`config.mk`:
```
export PLATFORM = ihp-sg13g2
export DESIGN_NAME = hbram_burst_arbiter
export DESIGN_NICKNAME = d
export VERILOG_FILES = /design/src/rtl/hbram_burst_arbiter.sv
export SDC_FILE = /design/constraint.sdc
export NUM_CORES = 1
export LEC_CHECK = 0
export ABC_CLOCK_PERIOD_IN_PS = 1130
export BUFFER_PORTS_ARGS = -buffer_cell sg13g2_buf_2
export CORE_ASPECT_RATIO = 0.7
export CORE_UTILIZATION = 49
export DETAILED_ROUTE_END_ITERATION = 8
export MAX_ROUTING_LAYER = Metal4
export PLACE_DENSITY = 0.79
export SETUP_SLACK_MARGIN = 0.3
export SKIP_LAST_GASP = 1
export SYNTH_ARGS = -nofsm -noshare
export SYNTH_HDL_FRONTEND = slang
export SYNTH_SLANG_ARGS = --single-unit
```
`constraint.sdc`:
```
create_clock -name clk -period 1.13 [get_ports clk]
set_input_delay 0.226 -clock clk [delete_from_list [all_inputs] [get_ports clk]]
set_output_delay 0.226 -clock clk [all_outputs]
set_load 0.03 [all_outputs]
```
`src/rtl/hbram_burst_arbiter.sv`:
```
// rtl/hbram_burst_arbiter.sv - arbitrates sensor write and HDMI read bursts onto one HBRAM controller
module hbram_burst_arbiter #(
    parameter int AW        = 32,
    parameter int BURST_LEN = 128
) (
    input  logic          clk,
    input  logic          rst_n,
    input  logic          cal_done,
    input  logic          wr_req,
    input  logic [AW-1:0] wr_addr,
    output logic          wr_gnt,
    output logic          wr_done,
    input  logic          rd_req,
    input  logic          rd_urgent,
    input  logic [AW-1:0] rd_addr,
    output logic          rd_gnt,
    output logic          rd_done,
    output logic          cmd_valid,
    input  logic          cmd_ready,
    output logic          cmd_write,
    output logic [AW-1:0] cmd_addr,
    output logic [7:0]    cmd_len,
    input  logic          beat_valid
);

    typedef enum logic [1:0] {
        S_IDLE,
        S_CMD,
        S_DATA,
        S_DONE
    } state_t;

    localparam logic [8:0] LAST_BEAT = 9'(BURST_LEN - 1);

    state_t        state_q, state_d;
    logic          dir_wr_q, dir_wr_d;
    logic          last_wr_q, last_wr_d;
    logic [AW-1:0] addr_q, addr_d;
    logic [8:0]    cnt_q, cnt_d;
    logic          pick_wr;

    always_ff @(posedge clk or negedge rst_n) begin
        if (!rst_n) begin
            state_q   <= S_IDLE;
            dir_wr_q  <= 1'b0;
            last_wr_q <= 1'b0;
            addr_q    <= '0;
            cnt_q     <= '0;
        end else begin
            state_q   <= state_d;
            dir_wr_q  <= dir_wr_d;
            last_wr_q <= last_wr_d;
            addr_q    <= addr_d;
            cnt_q     <= cnt_d;
        end
    end

    always_comb begin
        state_d   = state_q;
        dir_wr_d  = dir_wr_q;
        last_wr_d = last_wr_q;
        addr_d    = addr_q;
        cnt_d     = cnt_q;
        pick_wr   = 1'b0;
        case (state_q)
            S_IDLE: begin
                if (cal_done && (wr_req || rd_req)) begin
                    // Urgent read beats everything; ties alternate against the last burst.
                    if (rd_req && rd_urgent) begin
                        pick_wr = 1'b0;
                    end else if (wr_req && rd_req) begin
                        pick_wr = !last_wr_q;
                    end else begin
                        pick_wr = wr_req;
                    end
                    dir_wr_d = pick_wr;
                    addr_d   = pick_wr ? wr_addr : rd_addr;
                    state_d  = S_CMD;
                end
            end
            S_CMD: begin
                if (cmd_ready) begin
                    state_d = S_DATA;
                end
            end
            S_DATA: begin
                if (beat_valid) begin
                    if (cnt_q == LAST_BEAT) begin
                        state_d = S_DONE;
                    end else begin
                        cnt_d = cnt_q + 9'd1;
                    end
                end
            end
            S_DONE: begin
                last_wr_d = dir_wr_q;
                cnt_d     = '0;
                state_d   = S_IDLE;
            end
            default: begin
                state_d = S_IDLE;
            end
        endcase
    end

    logic busy;
    assign busy      = (state_q == S_CMD) || (state_q == S_DATA);
    assign wr_gnt    = busy && dir_wr_q;
    assign rd_gnt    = busy && !dir_wr_q;
    assign wr_done   = (state_q == S_DONE) && dir_wr_q;
    assign rd_done   = (state_q == S_DONE) && !dir_wr_q;
    assign cmd_valid = (state_q == S_CMD);
    assign cmd_write = dir_wr_q;
    assign cmd_addr  = addr_q;
    assign cmd_len   = 8'(BURST_LEN - 1);

endmodule
```
# [Word-level counts from Yosys, hierarchy flattened]
# Cells that the tools add are included.
[totals] wordCells=44 ram_bits=0 out_inout_bits=46 romBits=0 latch_bits=0 inputBits=72 memories=0 ff_bits=45
[op_classes] n_mux=13 shift=0 reduce_logical=16 eq_ne=9 multipliers=0 n_bitwise=0 n_addsub=1 magnitude_cmp=0 div=0
[ops] operator="$mux 32" count=1
[ops] operator="$mux 9" count=2
[ops] operator="$pmux 9 s2" count=1
[ops] operator="$add 9x1->9 const B" count=1
[ops] operator="$eq 9x7->1 const B" count=1
[ops] operator="$mux 2" count=4
[ops] operator="$ne 2x2->1 const B" count=4
[ops] operator="$pmux 2 s4" count=1
[ops] operator="$logic_and 1x1->1" count=7
[ops] operator="$eq 2x2->1 const B" count=2
[ops] operator="$mux 1" count=4
[ops] operator="$reduce_and 4->1" count=1
[ops] operator="$reduce_and 3->1" count=1
[ops] operator="$eq 2x1->1 const B" count=1
[ops] operator="$logic_not 1->1" count=2
[ops] operator="$logic_not 2->1" count=1
[ops] operator="$logic_or 1x1->1" count=2
[ops] operator="$ne 2x1->1 const B" count=1
[ops] operator="$reduce_and 2->1" count=1
[ops] operator="$reduce_bool 2->1" count=1

# [Longest topological paths before layout]
# Gate-level depths: netlist (run 1).
[logic_depth] depth_word=6 ltp_mapped=6 ltp_nobuf=4

# [Worst setup path after synthesis (run 1)]
# Ideal clock, no wire load.
[synth_timing] path_type="register to output" from="register state_q[0]" to="output wr_gnt" t_required_ns=0.904 path_buffers=1 slack_ns=-0.038 t_arrival_ns=0.942 path_stages_with_launch=5 path_cell_list="dfrbpq_1 buf_1 nor2b_1 nor2_1 nor2b_1"
[synth_via] elab_chain_cells=3 elab_cells_between_ends=4 classes_between="eq/ne (2); reduce/logical (2)"
[synth_rtl] item="from (decl)" line="35" text="state_t state_q, state_d;"
[synth_rtl] item="from (signal assigned)" line="50" text="state_q <= state_d;"
[synth_rtl] item="$eq 2x1->1"
[synth_rtl] item="net cmd_valid" line="18" text="output logic cmd_valid,"
[synth_rtl] item="$logic_or 1x1->1" line="107" text="assign busy = (state_q == S_CMD) || (state_q == S_DATA);"
[synth_rtl] item="$logic_and 1x1->1" line="108" text="assign wr_gnt = busy && dir_wr_q;"
[synth_rtl] item="to (decl)" line="11" text="output logic wr_gnt,"
# The timed path passes the listed nets, and every way through them passes these cells.

# [Worst setup path in the final report (run 1)]
[layout_timing] from="register state_q[1]" to="register state_q[1]"
[layout_via] elab_chain_cells=3 elab_cells_between_ends=10 classes_between="eq/ne (7); mux (1); reduce/logical (2)"
[layout_rtl] item="$eq 2x2->1, or another cell as far along" line="65" text="case (state_q)"
[layout_rtl] item="$ne 2x2->1 (no line) or $ne 2x1->1 (tied branches)"
[layout_rtl] item="$reduce_and 4->1 (no line)"
# Parallel ways exist; a longest one is shown, timed or not.
# A chain may end at the register's enable or synchronous reset.

==> run summary, run 1 <==
Synth warnings -> 1
Seq pwr share -> 50.0%
Die height -> 114 um
Setup Skew -> 12.1 ps
Via/cell ratio -> 5.39
Total power -> 0.00682 W
Area grow syn2layout -> 42.1%
Skew-Pair Late Insertion Delay -> 240 ps
CTS tree -> built
Global Route Usage Sum -> 11.2%
Final core utilization -> 72.7%
Final min period -> 1100 ps
Die Wd -> 147 um
DR vias -> 2023
Commonest non-fill, non-tap cell in the layout -> buf_2
DR iter-0 viols -> 151
Slew margin rel. -> 92.9%
DRC viols -> 0
Max incr delay on CP -> 210 ps
Fin area -> 6140 sq um
CTS root buffer -> buf_4
Vias in the first global route -> 2166
Final WL -> 10.2 mm
Maximum clock path buffer count -> 2
Largest net degree at the start of global routing -> 9
Register area share after synthesis -> 51.0%
Routed Antenna Nets -> 0
Hold Crit Class -> input port to asynchronous set/reset pin
ANT cells -> 0
CP cell instances -> buf_8 > nor2b_2 > buf_1 > buf_2 > buf_1 > buf_1 > buf_1 > buf_1 > buf_1 > buf_2 > a21o_1
Antenna violations before repair -> 0
Synthesized area -> 4320 sq um
Mean Syn Cell Area -> 22.6 sq um
PortBufs -> 109
Yosys reg bits -> 45
Startpoint types -> flip-flop
Max-fanout violation count -> 0
Worst EP arrival -> 1230 ps
Slew Limit Fails -> 0
Synth Instances -> 191
Cell Area, Placed -> 5390 sq um
Final setup vio count -> 0
Placer Congestion -> 0.688
Layout cell share with drive strength beyond 1 -> 47.2%
Status -> finished, final reports clean
H-Tree Depth -> 3
PwrDens -> 1110 nW/um^2
Switching share of total power -> 28.6%
First-pass GRT wire length -> 14.4 mm
Final hold violation count -> 0
Worst Max-Slew Pin Slew -> 179 ps
Crit-path max FO -> 5
Commonest cells after routing, fill and taps aside -> buf_2, mux2_1, buf_1
Crit-path most repeated cell -> buf_1
Tap Count -> 0
Number of I/O pins -> 118
Reg2reg setup slack -> 30 ps
Clock sinks -> 45
Switching pwr -> 0.00195 W
CTS Buf Count -> 9
Logic pwr share -> 39.7%
Dominant synthesized flop cell -> dfrbpq_1
GRT overflow -> 0
Leak -> 200 nW
Crit share post-route -> 97.6%
Max_cap viols -> 0
Nets -> 442
Initial Utilization -> 51.1%
Peak Freq -> 907 MHz
Critical path's slowest cell -> dfrbpq_2
RSZ-0062 raised after global routing -> yes
Clock Power Share -> 10.3%
Die area -> 16700 sq um
Pre-Repair DR Iteration Count -> 4
Critical Path End Type -> flip-flop
Setup CP Type -> flip-flop to flip-flop
Max IR drop VDD -> 11.9 mV
FP Rows -> 20
Internal -> 0.00487 W
Yosys cell types -> 27
Hold Buf Count CTS -> 0
Core box area -> 8460 sq um
Routed WL per cell -> 27.3 um
CP Data Required Time -> 1260 ps
HPWL after DPL -> 7.46 mm
Clock-pin slew on the worst setup and hold paths -> 50 ps
==> cell families after synthesis <==
group	Yosys count	share of synthesized area (%)
AO/OA/AOI/OAI	18	4.20
XOR/XNOR	1	0.336
buffers and inverters	20	8.18
flip-flops	45	51.0
multiplexers	65	27.3
other	2	0.336
AND/OR/NAND/NOR	40	8.69
==> final timing paths <==
path / startpoint / end / cells after the start
max in group asynchronous: rst_n / cmd_addr[27] / 3
worst min register to register: cnt_q[3] / cnt_q[3] / 1
worst min-delay path: rst_n / cmd_addr[12] / 1
worst max-delay path: state_q[1] / state_q[1] / 11
worst max register to register: state_q[1] / state_q[1] / 11
min in group clk: cmd_ready / state_q[1] / 2
==> area by class of cell <==
type / instances / area [sq um]
multi-input combinational: 124 / 1820
timing repair buffer: 180 / 1860
inverter: 2 / 10.9
fill: 363 / 2310
clock inverter: 3 / 16.3
tie: 8 / 58.1
clock buffer: 13 / 160
sequential: 45 / 2230
==> power groups by stage <==
stage | clock network [W] | logic (W) | registers [W]
2_1_floorplan | 0 | 0.00106 | 0.00390
3_3_place_gp | 0 | 0.00222 | 0.00342
3_5_place_dp | 0 | 0.00225 | 0.00343
4_1_cts | 0.000717 | 0.00252 | 0.00340
5_1_grt | 0.000790 | 0.00288 | 0.00348
6_report | 0.000705 | 0.00271 | 0.00341
==> repair_timing <==
item                       4_1_cts  5_1_grt
resized for setup               24       25
setup buffers                   26       17
pin swaps                        9       11
cloned                           0        0
setup endpoints to repair       49       56
==> critical path, delay by kind of cell (launching register included) <==
family          cells  cell delay (ps)
flops               1              210
compound gates      1               70
simple gates        1              110
buf+inv             9              600
==> sequential cells by signal (all words and copies together) (netlist names) <==
name,flops
cmd_write,1
cnt_q,9
last_wr_q,1
cmd_addr,32
state_q,2
==> cells in the mapped netlist (all sizes together) (2+ instances only) <==
cell type / n / area [sq um]
and2: 4 / 36.3
mux2: 65 / 1180
nor2: 9 / 68.9
and3: 2 / 25.4
inv: 2 / 10.9
nand3: 3 / 27.2
o21ai: 6 / 54.4
dfrbpq: 45 / 2200
buf: 18 / 343
nor3: 5 / 59.9
nor2b: 6 / 58.1
a21o: 2 / 25.4
nand2: 6 / 43.5
nand4: 2 / 21.8
a21oi: 8 / 72.6
a221oi: 2 / 29.0
==> routing by layer <==
metal	GRT usage [%]	up-vias	part of all wire [%]	wire length (um)
Metal5	-	-	0	0
Metal4	0	0	3.8	393
Metal3	13.2	54	45	4560
Metal2	19.6	906	52	5290
Metal1	-	1063	-	-
==> through the flow <==
| step | setup TNS (ps) | hold slack [ps] | setup WS, ps | cells |
|---|---|---|---|---|
| 3_5_place_dp | 0 | 284 | 8.25 | 316 |
| 5_1_grt | -151 | 157 | -40.9 | 375 |
| 6_report | 0 | 182 | 27.0 | 375 |
| 2_1_floorplan | 0 | 271 | 181 | 197 |
| 4_1_cts | 0 | 167 | 62.9 | 358 |
| 3_3_place_gp | 0 | 284 | 22.8 | 316 |
Note: power is estimated with default switching activity, not from simulation.
==> run 2, diff against run 1 <==
--- a/config.mk
+++ b/config.mk
@@ -11,7 +11,7 @@
 export CORE_UTILIZATION = 49
 export DETAILED_ROUTE_END_ITERATION = 8
 export MAX_ROUTING_LAYER = Metal4
-export PLACE_DENSITY = 0.79
+export PLACE_DENSITY = 0.82
 export SETUP_SLACK_MARGIN = 0.3
 export SKIP_LAST_GASP = 1
 export SYNTH_ARGS = -nofsm -noshare
==> run summary, run 2 (synthesized netlist as in run 1, its figures left out) <==
Status -> finished, final reports clean
Final core utilization -> 74.3%
Antenna violations before repair -> 0
Peak Freq -> 934 MHz
Logic pwr share -> 40.8%
Nets -> 443
Worst setup path startpoint -> last_wr_q
Area grow syn2layout -> 45.3%
FP Rows -> 20
Max_cap viols -> 0
Leak -> 196 nW
Max reg flops -> 32
Fillers -> 359
Hold Crit Class -> input port to flip-flop
HPWL after DPL -> 7.53 mm
Metal3 Use GR -> 13.2%
Setup Skew -> 11.3 ps
Die height -> 114 um
Initial Utilization -> 51.1%
Slew margin rel. -> 90.4%
Max IR drop VDD -> 9.01 mV
FF/Latch Area -> 2220 sq um
Skew-Pair Late Insertion Delay -> 230 ps
Clock Power Share -> 9.8%
Number of I/O pins -> 118
Max incr delay on CP -> 190 ps
Pre-Repair DR Iteration Count -> 4
GRT overflow -> 0
Critical Path End Type -> flip-flop
Tap Count -> 0
Reg2reg setup slack -> 60 ps
First-pass GRT wire length -> 14.8 mm
R2R Path Start -> last_wr_q
Metal2 Track Usage GR -> 19.8%
Min-delay src -> cmd_ready
Die Wd -> 147 um
DR vias -> 2030
DP Worst Slack -> -14.0 ps
CTS root buffer -> buf_4
Worst Max-Slew Pin Slew -> 240 ps
CP cell instances -> o21ai_1 > and2_2 > buf_2 > buf_8 > mux2_1 > mux2_1
Setup CP Type -> flip-flop to flip-flop
Multi-input gate area -> 1850 sq um
Final hold slack -> 208 ps
PwrDens -> 1100 nW/um^2
ANT cells -> 0
Busiest layer in global routing -> Metal2
Commonest non-fill, non-tap cell in the layout -> buf_2
Reg2reg end -> cmd_addr[1]
Final WL -> 10.6 mm
Via/cell ratio -> 5.41
PortBufs -> 109
Routed Antenna Nets -> 0
CTS tree -> built
Total power -> 0.00689 W
Internal -> 0.00490 W
Commonest cells after routing, fill and taps aside -> buf_2, mux2_1, buf_1
Critical path's slowest cell -> dfrbpq_1
Clock sinks -> 45
DRC viols -> 0
H-Tree Depth -> 3
RSZ-0062 raised after global routing -> yes
Switching share of total power -> 28.8%
Maximum clock path buffer count -> 2
DR iter-0 viols -> 87
Routed WL per cell -> 28.2 um
Layout cell share with drive strength beyond 1 -> 48.0%
Slew Limit Fails -> 0
Final Instance Count excl. Fillers -> 375
Placed insts -> 311
Max-fanout violation count -> 0
Crit-path most repeated cell -> mux2_1
Clock-pin slew on the worst setup and hold paths -> 60 ps
Final setup vio count -> 0
CP Data Required Time -> 1240 ps
Die area -> 16700 sq um
Seq pwr share -> 49.4%
Switching pwr -> 0.00198 W
Final hold violation count -> 0
Final min period -> 1070 ps
Crit-path max FO -> 6
Depth of the worst register-to-register path -> 6
Global Route Usage Sum -> 11.3%
Hold path depth -> 2
Slack of the critical path -> 59.3 ps
Vias in the first global route -> 2179
Largest net degree at the start of global routing -> 9
Startpoint types -> flip-flop
Hold EP -> state_q[1]
Grt Metal4 use -> 0.201%
Core box area -> 8460 sq um
CTS Buf Count -> 9
Crit share post-route -> 94.8%
Placer Congestion -> 0.711
Worst EP arrival -> 1180 ps
## run 2: cell count changes in the layout (fill, tap and decap cells not counted), moves of 4 or more
cell / change
buf_16: +5
buf_2: +5
buf_4: -7
dfrbpq_1: +4
dfrbpq_2: -4
## run 2: worst max-delay path by stage
stage	cells after the start	slack, ps	endpoint
after floorplan	6	180	cmd_addr[10]
after global placement	7	20	cmd_addr[17]
after detailed placement	6	-10	cmd_addr[24]
after CTS	3	90	wr_done
after global routing	5	2	wr_gnt
final	6	60	cmd_addr[1]
## run 2: cell type report
type	count	area share (%)
Timing Repair Buffer	181	31.5
Tie cell	8	0.924
Clock buffer	12	2.43
Multi-Input combinational cell	124	29.4
Sequential cell	45	35.3
Clock inverter	3	0.260
Inverter	2	0.173
## run 2: routing by layer
| layer | vias up | wire [um] |
|---|---|---|
| Metal1 | 1061 | - |
| Metal2 | 924 | 5530 |
| Metal3 | 45 | 4720 |
| Metal4 | 0 | 328 |
| Metal5 | - | 0 |
## run 2: worst max-delay path, delay by kind of cell (launching register included)
family                 cells  cell delay, ps
buffers and inverters      2             180
AOI/OAI and AO/OA          1             100
muxes                      2             320
DFF                        1             190
and+or+nand+nor            1             170
## run 2: through the flow
| step | area (sq um) | TNS [ps] |
|---|---|---|
| after detailed placement | 5430 | -44.3 |
| after global routing | 6280 | 0 |
| after CTS | 6030 | 0 |
| after floorplan | 4460 | 0 |
| final | 6280 | 0 |
| after global placement | 5430 | 0 |
## run 2: repair_timing
action,in CTS,in global routing
pin swaps,12,11
hold buffers,0,0
setup buffers,31,18
resized for setup,34,18
setup endpoints to repair,50,51
## run 2: power groups by stage
| stage | Sequential [W] | Combinational, W | Clock (W) |
|---|---|---|---|
| 5_1_grt | 0.00346 | 0.00298 | 0.000763 |
| 3_3_place_gp | 0.00343 | 0.00226 | 0 |
| 2_1_floorplan | 0.00390 | 0.00106 | 0 |
| 4_1_cts | 0.00339 | 0.00262 | 0.000682 |
| 6_report | 0.00340 | 0.00281 | 0.000676 |
| 3_5_place_dp | 0.00345 | 0.00229 | 0 |
==> run 3, diff against run 2 <==
--- a/config.mk
+++ b/config.mk
@@ -12,6 +12,7 @@
 export DETAILED_ROUTE_END_ITERATION = 8
 export MAX_ROUTING_LAYER = Metal4
 export PLACE_DENSITY = 0.82
+export RECOVER_POWER = 50
 export SETUP_SLACK_MARGIN = 0.3
 export SKIP_LAST_GASP = 1
 export SYNTH_ARGS = -nofsm -noshare
==> run summary, run 3 (synthesized netlist as in run 1, its figures left out) <==
Status -> finished, final reports clean
Via/cell ratio -> 5.48
Setup Skew -> 11.7 ps
Clock sinks -> 45
Initial Utilization -> 51.1%
Max IR drop VDD -> 9.19 mV
Routed Antenna Nets -> 0
Switching pwr -> 0.00199 W
Skew-Pair Late Insertion Delay -> 230 ps
H-Tree Depth -> 3
Switching share of total power -> 29.1%
Final WL -> 10.6 mm
CTS tree -> built
RSZ-0062 raised after global routing -> yes
Die area -> 16700 sq um
Max-fanout violation count -> 0
Slack of the critical path -> 69.5 ps
CP Data Required Time -> 1250 ps
Fillers -> 370
ANT cells -> 0
Nets -> 443
Number of I/O pins -> 118
Maximum clock path buffer count -> 2
PwrDens -> 1090 nW/um^2
Die Wd -> 147 um
DR vias -> 2055
Global Route Usage Sum -> 11.3%
Setup CP Type -> flip-flop to flip-flop
Crit share post-route -> 93.8%
Leak -> 196 nW
Max reg flops -> 32
First-pass GRT wire length -> 14.8 mm
PortBufs -> 109
Final min period -> 1060 ps
Crit-path max FO -> 6
Peak Freq -> 943 MHz
DR iter-0 viols -> 96
FP Rows -> 20
Die height -> 114 um
Clock Power Share -> 9.9%
Commonest cells after routing, fill and taps aside -> buf_2, buf_1, mux2_1
Slew Limit Fails -> 0
Startpoint types -> flip-flop
CTS root buffer -> buf_4
Final core utilization -> 73.9%
Routed WL per cell -> 28.3 um
DP Worst Slack -> -14.0 ps
Antenna violations before repair -> 0
Worst Max-Slew Pin Slew -> 241 ps
Clock-pin slew on the worst setup and hold paths -> 60 ps
Tap Count -> 0
CTS Buf Count -> 9
Final setup vio count -> 0
Final hold violation count -> 0
Final hold slack -> 205 ps
Slew margin rel. -> 90.4%
Internal -> 0.00484 W
Fin area -> 6250 sq um
Area grow syn2layout -> 44.5%
TNS Setup -> 0 ps
Max_cap viols -> 0
DRC viols -> 0
Worst EP arrival -> 1180 ps
Largest net degree at the start of global routing -> 9
Placer Congestion -> 0.711
Critical Path End Type -> flip-flop
HPWL after DPL -> 7.53 mm
Core box area -> 8460 sq um
Commonest non-fill, non-tap cell in the layout -> buf_2
Cell Area, Placed -> 5430 sq um
Hold Crit Class -> input port to flip-flop
GRT overflow -> 0
Layout cell share with drive strength beyond 1 -> 43.2%
Seq pwr share -> 49.8%
Logic pwr share -> 40.3%
Vias in the first global route -> 2179
Pre-Repair DR Iteration Count -> 4
==> run 3: changes by cell type in the layout (fill, tap and decap cells not counted) <==
cell,previous run,this run
buf_1,48,66
buf_2,113,95
==> run 3: final cells by class <==
class	instances	area, sq um	area share [%]
inverter	2	10.9	0.174
tie	8	58.1	0.929
sequential	45	2220	35.5
clock buffer	12	152	2.44
clock inverter	3	16.3	0.261
timing repair buffer	181	1950	31.2
multi-input combinational	124	1850	29.5
==> run 3: final timing paths <==
| check | from | endpoint | slack [ps] | cells after the start |
|---|---|---|---|---|
| min reg2reg | cnt_q[7] | cnt_q[7] | 310 | 2 |
| max reg2reg | last_wr_q | cmd_addr[1] | 70 | 6 |
| max in group asynchronous | rst_n | cmd_addr[22] | 470 | 2 |
| min in group asynchronous | rst_n | cmd_addr[26] | 430 | 2 |
| max | last_wr_q | cmd_addr[1] | 70 | 6 |
| min | cmd_ready | state_q[1] | 200 | 2 |
==> run 3: worst max-delay path, cell delays in order, from the launching register on <==
cell	delay [ps]
dfrbpq_1	190
o21ai_1	100
and2_2	170
buf_2	100
buf_8	80
mux2_1	170
mux2_1	140
==> run 3: layer usage <==
metal	global-route usage, %	wire length, um
Metal5	-	0
Metal4	0.201	308
Metal3	13.2	4740
Metal2	19.8	5550
==> run 3: power by group through the flow <==
stage	logic [W]	clock network (W)	registers (W)
2_1_floorplan	0.00106	0	0.00390
3_3_place_gp	0.00226	0	0.00343
3_5_place_dp	0.00229	0	0.00345
4_1_cts	0.00262	0.000682	0.00339
5_1_grt	0.00292	0.000763	0.00345
6_report	0.00275	0.000678	0.00340
==> run 3: what timing repair did <==
item,CTS,global route
resized for setup,34,18
pin swaps,12,11
endpoints found under the setup margin,50,51
setup buffers,31,18
hold buffers,0,0
==> run 3: metrics by stage <==
step,instances,total power [W]
after floorplan,197,0.00496
after global placement,311,0.00569
after detailed placement,311,0.00575
after CTS,357,0.00669
after global routing,375,0.00713
final,375,0.00683
